$ cat src/rtl/spi_cmd_master_pkg.sv
// spi_cmd_master shared types: FSM state encoding, default frame width
// and counter-width helpers used by the master and its sclk divider.
package spi_cmd_pkg;

    typedef enum logic [2:0] {
        ST_IDLE,
        ST_SETUP,
        ST_SHIFT,
        ST_HOLD,
        ST_GAP
    } state_t;

    localparam int DEF_VALUE_WIDTH = 32;
    localparam int DEF_CLK_DIV     = 4;
    localparam int DEF_CS_TIME     = 2;

    // Bits needed to count 0..n-1 (never less than one bit).
    function automatic int cnt_w(input int n);
        return (n <= 1) ? 1 : $clog2(n);
    endfunction

    function automatic int max3(input int a, input int b, input int c);
        int m;
        m = (a > b) ? a : b;
        return (m > c) ? m : c;
    endfunction

    localparam int DEF_DIV_W = cnt_w(DEF_CLK_DIV);
    localparam int DEF_PH_W  = cnt_w(DEF_CS_TIME);

endpackage

$ cat src/rtl/spi_cmd_master_if.sv
// Command/handshake and SPI pin bundle of spi_cmd_master.
// master modport is the DUT side; slave modport is the user/pin side.
interface spi_cmd_master_if
    import spi_cmd_pkg::*;
#(
    parameter int VALUE_WIDTH = DEF_VALUE_WIDTH
);
    logic                   startTrigger;
    logic [VALUE_WIDTH-1:0] txValue;
    logic                   busy;
    logic [VALUE_WIDTH-1:0] rxValue;
    logic                   rxDoneTrigger;
    logic                   spi_cs;
    logic                   spi_sclk;
    logic                   spi_mosi;
    logic                   spi_miso;

    modport master (
        input  startTrigger, txValue, spi_miso,
        output busy, rxValue, rxDoneTrigger,
        output spi_cs, spi_sclk, spi_mosi
    );

    modport slave (
        output startTrigger, txValue, spi_miso,
        input  busy, rxValue, rxDoneTrigger,
        input  spi_cs, spi_sclk, spi_mosi
    );
endinterface

$ cat src/rtl/spi_cmd_master_sclk_gen.sv
// sclk divider: toggles sclk every CLK_DIV enabled cycles and flags the
// rising/falling toggle edges; held cleared whenever not enabled.
module spi_sclk_gen
    import spi_cmd_pkg::*;
#(
    parameter int CLK_DIV = DEF_CLK_DIV
) (
    input  logic clk,
    input  logic rest,
    input  logic i_en,
    output logic o_sclk,
    output logic o_riseEn,
    output logic o_fallEn
);
    localparam int DIV_W = cnt_w(CLK_DIV);

    logic [DIV_W-1:0] r_div;
    logic             r_sclk;
    logic             w_tc;

    assign w_tc     = i_en && (r_div == DIV_W'(CLK_DIV - 1));
    assign o_riseEn = w_tc && !r_sclk;
    assign o_fallEn = w_tc && r_sclk;
    assign o_sclk   = r_sclk;

    // Half-period divider; sclk returns low as soon as enable drops.
    always_ff @(posedge clk) begin
        if (rest || !i_en) begin
            r_div  <= '0;
            r_sclk <= 1'b0;
        end else if (w_tc) begin
            r_div  <= '0;
            r_sclk <= ~r_sclk;
        end else begin
            r_div  <= r_div + DIV_W'(1);
        end
    end

endmodule

$ cat src/rtl/spi_cmd_master.sv
// SPI mode-0 command master: full-duplex MSB-first frame per start.
// Optional SPI_CMD_MASTER_BURST_EN chains frames under one cs envelope.
module spi_cmd_master
    import spi_cmd_pkg::*;
#(
    parameter int VALUE_WIDTH = DEF_VALUE_WIDTH,
    parameter int CLK_DIV     = DEF_CLK_DIV,
    parameter int CS_SETUP    = DEF_CS_TIME,
    parameter int CS_HOLD     = DEF_CS_TIME,
    parameter int CS_GAP      = DEF_CS_TIME
) (
    input  logic clk,
    input  logic rest,
    spi_cmd_master_if.master io_bus
);
    localparam int PH_W  = cnt_w(max3(CS_SETUP, CS_HOLD, CS_GAP));
    localparam int BIT_W = cnt_w(VALUE_WIDTH);

    state_t                 r_state;
    state_t                 w_stateNext;
    logic [PH_W-1:0]        r_phCnt;
    logic [PH_W-1:0]        w_phLim;
    logic [BIT_W-1:0]       r_bitCnt;
    logic [VALUE_WIDTH-1:0] r_tx;
    logic [VALUE_WIDTH-1:0] r_rx;
    logic [VALUE_WIDTH-1:0] r_rxValue;
    logic                   r_cs;
    logic                   r_mosi;
    logic                   r_busy;
    logic                   r_rxDone;
    logic                   w_sclk;
    logic                   w_riseEn;
    logic                   w_fallEn;
    logic                   w_shiftEn;
    logic                   w_phLast;
    logic                   w_bitLast;
    logic                   w_load;
    logic                   w_holdDone;

    assign w_shiftEn = (r_state == ST_SHIFT);
    assign w_phLast  = (r_phCnt == w_phLim);
    assign w_bitLast = (r_bitCnt == BIT_W'(VALUE_WIDTH - 1));

    spi_sclk_gen #(
        .CLK_DIV (CLK_DIV)
    ) u_sclk (
        .clk      (clk),
        .rest     (rest),
        .i_en     (w_shiftEn),
        .o_sclk   (w_sclk),
        .o_riseEn (w_riseEn),
        .o_fallEn (w_fallEn)
    );

    assign io_bus.spi_cs        = r_cs;
    assign io_bus.spi_sclk      = w_sclk;
    assign io_bus.spi_mosi      = r_mosi;
    assign io_bus.busy          = r_busy;
    assign io_bus.rxValue       = r_rxValue;
    assign io_bus.rxDoneTrigger = r_rxDone;

    // State register.
    always_ff @(posedge clk) begin
        if (rest) begin
            r_state <= ST_IDLE;
        end else begin
            r_state <= w_stateNext;
        end
    end

    // Next state, phase length and frame load / completion strobes.
    always_comb begin
        w_stateNext = r_state;
        w_phLim     = '0;
        w_load      = 1'b0;
        w_holdDone  = 1'b0;
        unique case (r_state)
            ST_IDLE: begin
                if (io_bus.startTrigger) begin
                    w_stateNext = ST_SETUP;
                    w_load      = 1'b1;
                end
            end
            ST_SETUP: begin
                w_phLim = PH_W'(CS_SETUP - 1);
                if (w_phLast) begin
                    w_stateNext = ST_SHIFT;
                end
            end
            ST_SHIFT: begin
                if (w_fallEn && w_bitLast) begin
                    w_stateNext = ST_HOLD;
                end
            end
            ST_HOLD: begin
                w_phLim = PH_W'(CS_HOLD - 1);
                if (w_phLast) begin
                    w_holdDone  = 1'b1;
                    w_stateNext = ST_GAP;
`ifdef SPI_CMD_MASTER_BURST_EN
                    if (io_bus.startTrigger) begin
                        w_stateNext = ST_SHIFT;
                        w_load      = 1'b1;
                    end
`endif
                end
            end
            ST_GAP: begin
                w_phLim = PH_W'(CS_GAP - 1);
                if (w_phLast) begin
                    w_stateNext = ST_IDLE;
                end
            end
            default: begin
                w_stateNext = ST_IDLE;
            end
        endcase
    end

    // Phase and bit counters; phase restarts on every state change.
    always_ff @(posedge clk) begin
        if (rest) begin
            r_phCnt  <= '0;
            r_bitCnt <= '0;
        end else begin
            if (w_stateNext != r_state) begin
                r_phCnt <= '0;
            end else if (r_state == ST_SETUP || r_state == ST_HOLD ||
                         r_state == ST_GAP) begin
                r_phCnt <= r_phCnt + PH_W'(1);
            end
            if (w_load) begin
                r_bitCnt <= '0;
            end else if (w_fallEn) begin
                r_bitCnt <= r_bitCnt + BIT_W'(1);
            end
        end
    end

    // Shift datapath, cs/mosi pins, busy and receive result.
    always_ff @(posedge clk) begin
        if (rest) begin
            r_tx      <= '0;
            r_rx      <= '0;
            r_rxValue <= '0;
            r_cs      <= 1'b1;
            r_mosi    <= 1'b0;
            r_busy    <= 1'b0;
            r_rxDone  <= 1'b0;
        end else begin
            r_busy   <= (w_stateNext != ST_IDLE);
            r_rxDone <= 1'b0;
            if (w_riseEn) begin
                r_rx <= {r_rx[VALUE_WIDTH-2:0], io_bus.spi_miso};
            end
            if (w_fallEn && !w_bitLast) begin
                r_mosi <= r_tx[VALUE_WIDTH-2];
                r_tx   <= r_tx << 1;
            end
            if (w_holdDone) begin
                r_rxValue <= r_rx;
                r_rxDone  <= 1'b1;
                r_cs      <= 1'b1;
                r_mosi    <= 1'b0;
            end
            // A load in the last hold cycle overrides the cs release.
            if (w_load) begin
                r_tx   <= io_bus.txValue;
                r_mosi <= io_bus.txValue[VALUE_WIDTH-1];
                r_cs   <= 1'b0;
            end
        end
    end

endmodule
$ cat src/flat_wrapper.sv
// flat-port wrapper written by rule: the top's interface ports become plain ports
module spi_cmd_master_flat import spi_cmd_pkg::*;
#(
    parameter int VALUE_WIDTH = DEF_VALUE_WIDTH,
    parameter int CLK_DIV     = DEF_CLK_DIV,
    parameter int CS_SETUP    = DEF_CS_TIME,
    parameter int CS_HOLD     = DEF_CS_TIME,
    parameter int CS_GAP      = DEF_CS_TIME
)
  (clk, rest, io_bus_startTrigger, io_bus_txValue, io_bus_spi_miso, io_bus_busy, io_bus_rxValue, io_bus_rxDoneTrigger, io_bus_spi_cs, io_bus_spi_sclk, io_bus_spi_mosi);
  spi_cmd_master_if #(.VALUE_WIDTH(VALUE_WIDTH)) io_bus_i ();
  input  logic clk;
  input  logic rest;
  input wire logic [$bits(io_bus_i.startTrigger)-1:0] io_bus_startTrigger;
  input wire logic [$bits(io_bus_i.txValue)-1:0] io_bus_txValue;
  input wire logic [$bits(io_bus_i.spi_miso)-1:0] io_bus_spi_miso;
  output wire logic [$bits(io_bus_i.busy)-1:0] io_bus_busy;
  output wire logic [$bits(io_bus_i.rxValue)-1:0] io_bus_rxValue;
  output wire logic [$bits(io_bus_i.rxDoneTrigger)-1:0] io_bus_rxDoneTrigger;
  output wire logic [$bits(io_bus_i.spi_cs)-1:0] io_bus_spi_cs;
  output wire logic [$bits(io_bus_i.spi_sclk)-1:0] io_bus_spi_sclk;
  output wire logic [$bits(io_bus_i.spi_mosi)-1:0] io_bus_spi_mosi;
  assign io_bus_i.startTrigger = io_bus_startTrigger;
  assign io_bus_i.txValue = io_bus_txValue;
  assign io_bus_i.spi_miso = io_bus_spi_miso;
  assign io_bus_busy = io_bus_i.busy;
  assign io_bus_rxValue = io_bus_i.rxValue;
  assign io_bus_rxDoneTrigger = io_bus_i.rxDoneTrigger;
  assign io_bus_spi_cs = io_bus_i.spi_cs;
  assign io_bus_spi_sclk = io_bus_i.spi_sclk;
  assign io_bus_spi_mosi = io_bus_i.spi_mosi;
  spi_cmd_master #(.VALUE_WIDTH(VALUE_WIDTH), .CLK_DIV(CLK_DIV), .CS_SETUP(CS_SETUP), .CS_HOLD(CS_HOLD), .CS_GAP(CS_GAP)) u_core (.clk(clk), .rest(rest), .io_bus(io_bus_i));
endmodule
$ cat config.mk
export PLATFORM = asap7
export DESIGN_NAME = spi_cmd_master_flat
export DESIGN_NICKNAME = d
export VERILOG_FILES = /design/src/rtl/spi_cmd_master_pkg.sv /design/src/rtl/spi_cmd_master_if.sv /design/src/rtl/spi_cmd_master_sclk_gen.sv /design/src/rtl/spi_cmd_master.sv /design/src/flat_wrapper.sv
export SDC_FILE = /design/constraint.sdc
export NUM_CORES = 1
export LEC_CHECK = 0
export ABC_AREA = 1
export BUFFER_PORTS_ARGS = -buffer_cell BUFx3_ASAP7_75t_R
export CAP_MARGIN = 20
export CELL_PAD_IN_SITES_DETAIL_PLACEMENT = 0
export CELL_PAD_IN_SITES_GLOBAL_PLACEMENT = 1
export CORE_MARGIN = 1.2
export CORE_UTILIZATION = 49
export CORNER = TC
export DETAILED_ROUTE_END_ITERATION = 7
export PLACE_DENSITY_LB_ADDON = 0.1
export SLEW_MARGIN = 20
export SYNTH_ARGS = -nofsm -noshare
export SYNTH_HDL_FRONTEND = slang
export SYNTH_SLANG_ARGS = --single-unit
$ cat constraint.sdc
# times in ps, capacitances in fF
create_clock -name clk -period 765 [get_ports clk]
set_clock_uncertainty 15 [all_clocks]
set_input_delay 76.5 -clock clk [delete_from_list [all_inputs] [get_ports clk]]
set_output_delay 76.5 -clock clk [all_outputs]
set_load 1 [all_outputs]
Word-level counts from Yosys, hierarchy flattened:

Index checks and enable logic that the tools add are counted.

* $add $sub $neg: 3
* multiply operators: 0
* div/mod/pow operators: 0
* $lt $le $gt $ge: 0
* equality and inequality tests: 8
* shift operators: 0
* muxes and demuxes: 19
* bitwise logic cells: 1
* reduce and logical (&&, ||, !) cells: 20

Operators by type and width (number)
* $mux 31: 2
* $mux 3: 5
* $pmux 3 s5: 1
* $mux 1: 11
* $eq 3x2->1 const B: 2
* $reduce_bool 3->1: 2
* $reduce_or 2->1: 3
* $add 5x1->5 const B: 1
* $eq 5x5->1 const B: 1
* $logic_and 1x1->1: 5
* $reduce_bool 2->1: 2
* $eq 3x1->1 const B: 1
* $eq 3x3->1 const B: 1
* $logic_not 1->1: 3
* $logic_not 3->1: 1
* $logic_or 1x1->1: 3
* $ne 3x3->1: 1
* $reduce_or 3->1: 1
* $add 2x1->2 const B: 1
* $eq 2x2->1 const B: 1
* $add 1x1->1 const B: 1
* $eq 1x1->1: 1
* $not 1->1: 1

* register bits after elaboration: 111
* bits in latches: 0
* RAM bits: 0
* bits in read-only memories: 0
* input port bits: 36
* output and inout port bits: 37
* word-level logic and storage cells: 63
* memories kept: 0

Logic depth before layout (Yosys ltp):

Gate-level depths: netlist of the first run.

* depth after elaboration: 8
* gate-level depth with buffers: 9
* mapped depth without buffers: 7

Cells and area by module:

A second synthesis of the first run with hierarchy kept.

* cells, all modules: 612
* area total of the unflattened synthesis: 78.426 µm²

By module, submodules not included
* spi_cmd_master: times used 1, cells an instance 597, area an instance 76.268 µm², seq. area each 31.493 µm²
* spi_sclk_gen: times used 1, cells an instance 15, area an instance 2.158 µm², seq. area each 0.875 µm²

Worst setup path before layout of the first run:

Ideal clock, no wire load.

* path type: reg2reg
* start point: reg u_core.r_state[0]
* end point: reg u_core.r_tx[10]
* library setup time: 21.5 ps
* arrival time: 239.6 ps
* required time: 728.5 ps
* path slack: 488.9 ps
* stages on the path, launching flop included: 9
* buffers on the path: 2
* period minus slack after synthesis: 276.1 ps
* cells stage by stage: DFFHQNx1 > NAND2x2 > NOR2x1 > BUFx3 > BUFx3 > NOR2x1 > AO21x1 > NAND2x1 > AOI21x1

* word-level cells in the longest chain between the ends: 5
* elaborated cells between the ends (all ways): 8
* classes of those cells: eq/ne (1); mux (2); reduce/logical (5)

RTL lines
* start: declaration: RTL line spi_cmd_master.sv:19 `state_t r_state;`
* start signal: assignment: RTL line spi_cmd_master.sv:67 `r_state <= w_stateNext;`
* $eq 3x2->1: RTL line spi_cmd_master.sv:40 `assign w_shiftEn = (r_state == ST_SHIFT);`
* $logic_and 1x1->1: RTL line spi_cmd_master_sclk_gen.sv:21 `assign w_tc = i_en && (r_div == DIV_W'(CLK_DIV - 1));`
* $logic_and 1x1->1: RTL line spi_cmd_master_sclk_gen.sv:23 `assign o_fallEn = w_tc && r_sclk;`
* $logic_and 1x1->1: RTL line spi_cmd_master.sv:156 `if (w_fallEn && !w_bitLast) begin`
* $reduce_bool 2->1 (no line)
* end signal: assignment: RTL line spi_cmd_master.sv:158 `r_tx <= r_tx << 1;`
* end signal: assignment: RTL line spi_cmd_master.sv:168 `r_tx <= io_bus.txValue;`
* end: declaration: RTL line spi_cmd_master.sv:24 `logic [VALUE_WIDTH-1:0] r_tx;`

Several ways; a longest one is shown, not always the timed one.
A chain may end at the register's enable or synchronous reset.

Worst setup path after layout of the first run:

* start point: reg u_core.r_state[0]
* end point: reg u_core.r_tx[25]

The elaborated chain is that of the path after synthesis.

==> metrics, run 1 <==
outcome completed; post_cts resized 0; Mapped Nets 607; I/O Pins 73; number of H-tree levels 3; Slew HR 24.53%; DR iter-0 viols 45; top-count cell post-synth DFFHQNx1; die area 212.5 µm²; placed insts 705; Antenna diodes 0; cell leakage power 72.84 nW; kind of end point of the critical path flip-flop; Worst EP arrival 490 ps; Power Density 3927 nW/µm²; top cell type's share of synthesized area 44.53%; Final min period 454.3 ps; HP Class in2reg; Max FO, Critical Path 64; CTS tree done; Max VDD drop 1174 µV; I/O Buffers 72; Yosys reg bits 111; grt peak-use layer M2; worst skew pair latency 68 ps; syn avg cell area 0.1273 µm²; ANT nets after route 0; fin cells 721; M4 WL post-DR 75 µm; first-pass GRT wire length 1896 µm; Final Power 0.3225 mW; Util after Layout 57.15%; layout cell share with drive strength beyond 1 18.48%; post-cts hold buffer count 0; standard-cell rows 44; RSZ-0062 raised after global routing false; Die Wd 14.58 µm; register area share after synthesis 44.53%; vias 4,346; Final Hold Viols 0; final setup fails 0; Worst-Margin Slew 241.5 ps; Synth area leaders DFFHQNx1 45%, AOI21x1 11%, NAND2x1 8.2%, AO21x1 7.6%, INVx1 6.5%; Main synth FF type DFFHQNx1; DRC Markers 0; global routing M4 resource utilization 2.346%; Routed WL 1102 µm; Starting Density 50.58%; setup TNS 0 ps; vias per cell 6.028; Die Ht 14.58 µm; vias in the first global route 4,368; GR Util M2 15.13%; final period utilization 59.38%; largest net degree at the start of global routing 67; GPL Wtd Cong 0.5262; Slew Limit Fails 0; CP required 800 ps; drt pass-1 iters 2; TritonCTS Buffers 9; wire length on M2 490 µm; postcts setup bufs 0; gr usage total 6.723%; Post-Syn Instances 571; M3 wire len 492 µm; Worst-path clk slew 34 ps; M3 usage 12.79%; startpoint types flip-flop; synth cell count leaders 111 x DFFHQNx1, 108 x INVx1, 69 x AOI21x1; Yosys top cell by area DFFHQNx1; DP Wirelength 776.6 µm; Setup CP Type reg2reg; Mapped Area 72.68 µm²; # nets final 664; P&R area growth vs syn 13.00%; Clock Tree Root BUFx4; clock buffer depth 2; grt total ovfl 0; Clock Sinks 111; Cell variety after synth 29; Max Cap Viol 0; core area 143.7 µm²; Routed WL per cell 1.528 µm; YS warnings 1; Max Freq 2.201 GHz; fraction of registers with async set or reset after synthesis 0%
## registers in the layout, summed over array words and instances, names as in the netlist
register / cells
u_core.io_bus.rxValue: 32
u_core.r_tx: 31
u_core.r_bitCnt: 5
u_core.io_bus.busy: 1
u_core.u_sclk.r_div: 2
u_core.io_bus.rxDoneTrigger: 1
u_core.r_state: 3
u_core.io_bus.spi_mosi: 1
u_core.io_bus.spi_cs: 1
u_core.r_phCnt: 1
u_core.r_rx: 32
u_core.u_sclk.o_sclk: 1
## path summary, 6_finish.rpt
path                                                   start                      endpoint  slack (ps)  cells after the start
worst max-delay path            u_core.r_state[0]$_SDFF_PP0_  u_core.r_tx[25]$_SDFFE_PP0P_         311                      8
worst min-delay path                         io_bus_spi_miso   u_core.r_rx[0]$_SDFFE_PP0P_          11                      3
worst max register to register  u_core.r_state[0]$_SDFF_PP0_  u_core.r_tx[25]$_SDFFE_PP0P_         311                      8
worst min register to register  u_core.r_rx[29]$_SDFFE_PP0P_  u_core.r_rx[30]$_SDFFE_PP0P_          36                      1
## final cells by class
cell class / count / area [µm²]
Fill cell: 814 / 61.57
Multi-Input combinational cell: 316 / 32.50
Sequential cell: 111 / 32.37
Timing Repair Buffer: 79 / 7.028
Inverter: 111 / 4.913
Tap cell: 88 / 2.566
Clock buffer: 11 / 1.560
Clock inverter: 5 / 1.196
## worst max-delay path, stage by stage, from the launching register on
cell and delay (ps):
DFFHQNx1 90, NAND2x2 21, NOR2x1 19, BUFx3 76, INVx1 65, OAI21x1 18, BUFx3 62, NAND2x1 21
AOI21x1 15
## layout by cell type (no fill, tap or decap), types with 2 or more instances in the layout
| cell | count |
|---|---|
| DFFHQNx1 | 111 |
| INVx1 | 108 |
| BUFx3 | 77 |
| AOI21x1 | 69 |
| NAND2x1 | 68 |
| AO21x1 | 63 |
| NOR2x1 | 44 |
| AO22x1 | 32 |
| AND2x2 | 10 |
| BUFx4 | 9 |
| OAI21x1 | 8 |
| AND3x1 | 4 |
| OA21x2 | 3 |
| INVx2 | 2 |
| NOR3x1 | 2 |
| NAND3x1 | 2 |
| AOI211x1 | 2 |
| CKINVDCx5p33 | 2 |
| INVx6 | 2 |
| BUFx6f | 2 |
## metal layers
layer | share of wire [%] | vias to the layer above
M7 | 0 | -
M6 | 0 | 0
M5 | 4.0 | 0
M4 | 6.8 | 42
M3 | 45 | 143
M2 | 44 | 2247
M1 | - | 1914
## power by group
part,total (mW),switching (mW),internal [mW]
sequential,0.178,0.00279,0.175
clock,0.108,0.0629,0.0451
combinational,0.0365,0.0213,0.0152
## per-stage QoR
| stage | worst slack, ps | area [µm²] | hold slack (ps) |
|---|---|---|---|
| after floorplan | 488.9 | 72.68 | 36.09 |
| after global placement | 333.4 | 79.08 | 38.26 |
| after detailed placement | 335.8 | 79.37 | 38.88 |
| after CTS | 322.2 | 82.13 | 10.07 |
| after global routing | 288.9 | 82.13 | 8.757 |
| final | 310.7 | 82.13 | 11.03 |
## kinds of logic (layout without fill, tap and decap cells)
group	Yosys count	after routing	share of synthesized area, %
buffers and inverters	144	206	10.75
DFF	111	111	44.53
and+or+nand+nor	136	136	17.53
AOI/OAI and AO/OA	180	180	27.18
Power figures use the tool's default switching activity.
==> run 2, diff against run 1 <==
CORE_UTILIZATION = 41   (was 49)
clock period = 375 ps   (was 765 ps; I/O delays follow)
==> run 2 against run 1 <==
Against the previous run:
- design area rose by 3.0%
- critical path depth fell by 1
- sequential cell count did not move
- fmax rose by 48%
- critical path type unchanged
- non-clock buffer count rose by 37
- hold slack got worse by 2.9 ps
==> metrics, run 2 (synthesis results as in run 1) <==
postcts setup bufs 0; worst reg2reg endpoint u_core.r_rx[25]$_SDFFE_PP0P_; outcome completed; global routing M4 resource utilization 1.949%; kind of end point of the critical path flip-flop; slowest CP cell DFFHQNx1; Max Cap Viol 0; first-pass GRT wire length 2039 µm; crit path cell chain INVx2 > NAND3x2 > NOR2x1 > NAND2x1 > INVx1 > BUFx6f > AOI21x1; standard-cell rows 48; Clock Sinks 111; grt peak-use layer M2; Setup CP Type reg2reg; Max Freq 3.248 GHz; vias in the first global route 4,596; Max FO, Critical Path 23; clock buffer depth 2; flop2flop setup slack 67 ps; Final Hold Viols 0; ANT nets after route 0; CP required 413 ps; leading cell type in the layout, fill and taps excluded DFFHQNx1; HP Class in2reg; gr usage total 6.222%; Layout fillers 932; final setup fails 0; vias 4,547; I/O Buffers 72; Antenna diodes 0; Final min period 307.8 ps; layout cell share with drive strength beyond 1 22.99%; die area 246.9 µm²; dpl cell area 79.90 µm²; grt total ovfl 0; Worst Hold End u_core.r_tx[30]$_SDFFE_PP0P_; Largest stage delay, worst path 78 ps; drt pass-1 iters 3; Worst EP arrival 346 ps; worst path buffer plus inverter count 3; TritonCTS Buffers 9; Final WS setup 67.16 ps; R2R cell count 7; GPL Wtd Cong 0.5424; DP Wirelength 835.1 µm; Starting Density 42.39%; Final Power 0.6621 mW; setup TNS 0 ps; GR Util M2 13.47%; startpoint types flip-flop; Slew HR 56.21%; number of H-tree levels 3; fin area 84.59 µm²; DRC Markers 0; Worst-path clk slew 30 ps; worst r2r src u_core.r_state[1]$_SDFF_PP0_; CP top delay family buffers and inverters; hold path depth 4; cell leakage power 75.77 nW; I/O Pins 73; Routed WL 1206 µm; core area 171.5 µm²; CTS tree done; pre-CTS setup slack 68.60 ps; M3 usage 12.47%; P&R area growth vs syn 16.39%; commonest cells after routing, fill and taps aside 111 x DFFHQNx1, 108 x INVx1, 77 x BUFx3; largest net degree at the start of global routing 66; DR iter-0 viols 62; vias per cell 5.936; Die Wd 15.71 µm; Die Ht 15.71 µm; Worst-Margin Slew 140.1 ps; Min-Delay Startpoint rest; Routed WL per cell 1.574 µm; RSZ-0062 raised after global routing false; Max VDD drop 2664 µV; Power Density 7827 nW/µm²; worst skew pair latency 67 ps; # nets final 701; Slew Limit Fails 0; Clock Tree Root BUFx4; final period utilization 82.09%
[run 2: per-stage QoR]
stage | hold WS, ps | std cells | utilization [%]
floorplan | 30.23 | 571 | -
global placement | 37.99 | 715 | 46.60
detailed placement | 38.30 | 715 | 46.60
CTS | 6.538 | 766 | 49.34
global route | 6.895 | 766 | 49.34
finish | 8.133 | 766 | 49.34
[run 2: worst register-to-register path, stage delays in order, from the launching register on]
cell and delay (ps):
DFFHQNx1 78, INVx2 25, NAND3x2 27, NOR2x1 18
NAND2x1 16, INVx1 44, BUFx6f 49, AOI21x1 24
[run 2: where the power goes]
group | switching (mW) | leakage (nW) | total, mW | internal, mW
logic | 0.0458 | 48.5 | 0.0810 | 0.0352
clock network | 0.115 | 2.84 | 0.218 | 0.103
registers | 0.00568 | 24.4 | 0.363 | 0.358
[run 2: timing repair]
item	CTS	global route
endpoints found under the hold margin	33	0
hold buffers	35	0
gates resized for setup	0	0
endpoints found under the setup margin	0	0
[run 2: cell type report]
cell class	count	area (µm²)	area share (%)
Clock buffer	14	1.954	2.310
Timing Repair Buffer	116	9.871	11.67
Sequential cell	111	32.37	38.26
Inverter	111	4.913	5.808
Tap cell	96	2.799	3.309
Clock inverter	2	0.1895	0.2241
Multi-Input combinational cell	316	32.50	38.42
[run 2: how the worst max path moves through the flow]
| stage | startpoint | endpoint | slack (ps) | depth (start not counted) |
|---|---|---|---|---|
| finish | u_core.r_state[1]$_SDFF_PP0_ | u_core.r_rx[25]$_SDFFE_PP0P_ | 67 | 7 |
| global route | u_core.r_state[0]$_SDFF_PP0_ | u_core.r_tx[12]$_SDFFE_PP0P_ | 55 | 7 |
| CTS | u_core.r_state[1]$_SDFF_PP0_ | u_core.r_rx[10]$_SDFFE_PP0P_ | 68 | 7 |
| detailed placement | u_core.r_state[1]$_SDFF_PP0_ | u_core.r_rx[10]$_SDFFE_PP0P_ | 69 | 7 |
| global placement | u_core.r_state[2]$_SDFF_PP0_ | u_core.r_rx[25]$_SDFFE_PP0P_ | 74 | 6 |
| floorplan | u_core.r_state[0]$_SDFF_PP0_ | u_core.r_tx[10]$_SDFFE_PP0P_ | 99 | 8 |
[run 2: layer usage]
layer  wire (µm)  vias to the layer above
M3           576                      130
M6             0                        0
M1             -                     1988
M7             0                        -
M4            72                       44
M5            44                        2
M2           512                     2383
==> run 3, diff against run 2 <==
clock period = 250 ps   (was 375 ps; I/O delays follow)
==> run 3 against run 2 <==
Against the previous run:
- the flow now finishes with violations (setup timing)
- register-to-register slack worse by 82 ps
- total power is 54% higher
- combinational power rose by 140%
- sequential power up 50%
- die area is the same
- critical path depth increased by 1
- sequential share of layout area shrank 5.6 points
- count of clock-buffer cells in the layout is 2 lower
- clock power increased by 30%
==> metrics, run 3 (synthesis results as in run 1) <==
setup TNS -934.4 ps; Max FO, Critical Path 8; standard-cell rows 48; Final Hold Viols 0; drt pass-1 iters 2; vias 5,193; number of H-tree levels 3; grt total ovfl 0; Util after Layout 57.85%; Psw 0.2786 mW; TritonCTS Buffers 9; die area 246.9 µm²; outcome complete, but fails checks; Max VDD drop 3288 µV; most frequent CP cell BUFx6f; Slew Limit Fails 0; cell leakage power 101.5 nW; worst skew pair latency 69 ps; Internal Power 0.7421 mW; Clock Sinks 111; crit path cell chain BUFx6f > NAND3x2 > NOR2x1 > NAND2x2 > BUFx6f > BUFx12f > AO21x1 > AOI21x1; Max Cap Viol 0; Comb pwr share 18.9%; Final min period 265.1 ps; startpoint types flip-flop; DRC Markers 0; DP Wirelength 892.8 µm; hold slack 3.421 ps; Layout fillers 915; switching portion of total power 27.29%; Worst-Margin Slew 120.9 ps; ANT nets after route 0; Slew HR 62.21%; I/O Pins 73; kind of end point of the critical path flip-flop; violated checks setup timing; HP Class in2reg; first-pass GRT wire length 2374 µm; slowest CP cell DFFHQNx2; vias in the first global route 5,234; CTS tree done; P&R area growth vs syn 36.47%; sequential share of power 53.3%; RSZ-0062 raised after global routing true; vias per cell 6.031; Worst-path clk slew 30 ps; largest net degree at the start of global routing 38; clock buffer depth 2; Final WS setup -15.08 ps; Clk pwr share 27.8%; final period utilization 106.0%; pre-CTS setup slack -22.40 ps; commonest cells after routing, fill and taps aside 110 x DFFHQNx1, 106 x INVx1, 105 x BUFx3; Largest stage delay, worst path 77 ps; Routed WL 1424 µm; final setup fails 97; Starting Density 42.39%; core area 171.5 µm²; DR iter-0 viols 57; # nets final 797; Clock Tree Root BUFx4; Routed WL per cell 1.654 µm; Setup CP Type reg2reg; I/O Buffers 72; CP required 300 ps; Die Wd 15.71 µm; Worst EP arrival 315 ps; Die Ht 15.71 µm; gr usage total 7.325%; leading cell type in the layout, fill and taps excluded DFFHQNx1; GPL Wtd Cong 0.5584; Antenna diodes 0; Max Freq 3.772 GHz; Power Density 10,290 nW/µm²; layout cell share with drive strength beyond 1 41.44%
-- run 3: cell types whose count changed in the layout (fill, tap and decap cells not counted), sizes merged --
cell     before  now
BUF         130  224
CKINVDC       0    1
-- run 3: power by group through the flow --
| stage | Clock, mW | Combinational [mW] | Sequential (mW) |
|---|---|---|---|
| global route | 0.304 | 0.202 | 0.545 |
| global placement | 0 | 0.123 | 0.568 |
| finish | 0.283 | 0.193 | 0.544 |
| CTS | 0.290 | 0.183 | 0.544 |
| detailed placement | 0 | 0.124 | 0.568 |
| floorplan | 0 | 0.0982 | 0.568 |
-- run 3: worst paths after layout --
check                               start                             to  slack, ps  depth (start not counted)
min reg2reg  u_core.r_rx[19]$_SDFFE_PP0P_   u_core.r_rx[20]$_SDFFE_PP0P_         35                          1
max reg2reg  u_core.r_state[0]$_SDFF_PP0_   u_core.r_rx[26]$_SDFFE_PP0P_        -15                          8
max          u_core.r_state[0]$_SDFF_PP0_   u_core.r_rx[26]$_SDFFE_PP0P_        -15                          8
min                                  rest  u_core.io_bus.busy$_SDFF_PP0_          3                          4
-- run 3: final cells by class --
class / count / area, µm² / share of cell area (%)
Inverter: 111 / 4.986 / 5.027
Clock buffer: 12 / 1.400 / 1.411
Sequential cell: 111 / 32.38 / 32.65
Clock inverter: 3 / 0.4957 / 0.4998
Timing Repair Buffer: 212 / 21.37 / 21.55
Multi-Input combinational cell: 316 / 35.75 / 36.04
Tap cell: 96 / 2.799 / 2.822
-- run 3: critical path: cells and delay by family (launching register included) --
kind / cells / cell delay (ps)
buf+inv: 3 / 72
compound gates: 2 / 30
simple gates: 3 / 66
flops: 1 / 77
-- run 3: metal layers --
| layer | global-route usage [%] | vias to the layer above | routed length, µm |
|---|---|---|---|
| M1 | - | 2178 | - |
| M2 | 16.58 | 2791 | 609 |
| M3 | 14.54 | 164 | 684 |
| M4 | 2.476 | 60 | 76 |
| M5 | 2.062 | 0 | 53 |
| M6 | 0 | 0 | 0 |
| M7 | 0 | - | 0 |
-- run 3: what timing repair did --
action	in CTS	in global routing
setup endpoints to repair	69	102
gates cloned	12	2
gates resized for setup	81	51
hold buffers	70	0
pin swaps	26	27
hold endpoints to repair	38	0
setup buffers	13	4
-- run 3: through the flow --
stage                     power [mW]  cell area, µm²  cells
after floorplan               0.6662           73.05    571
after global placement        0.6916           83.31    747
after detailed placement      0.6927           83.31    747
after CTS                      1.017           96.64    856
after global routing           1.050           99.19    861
final                          1.021           99.19    861
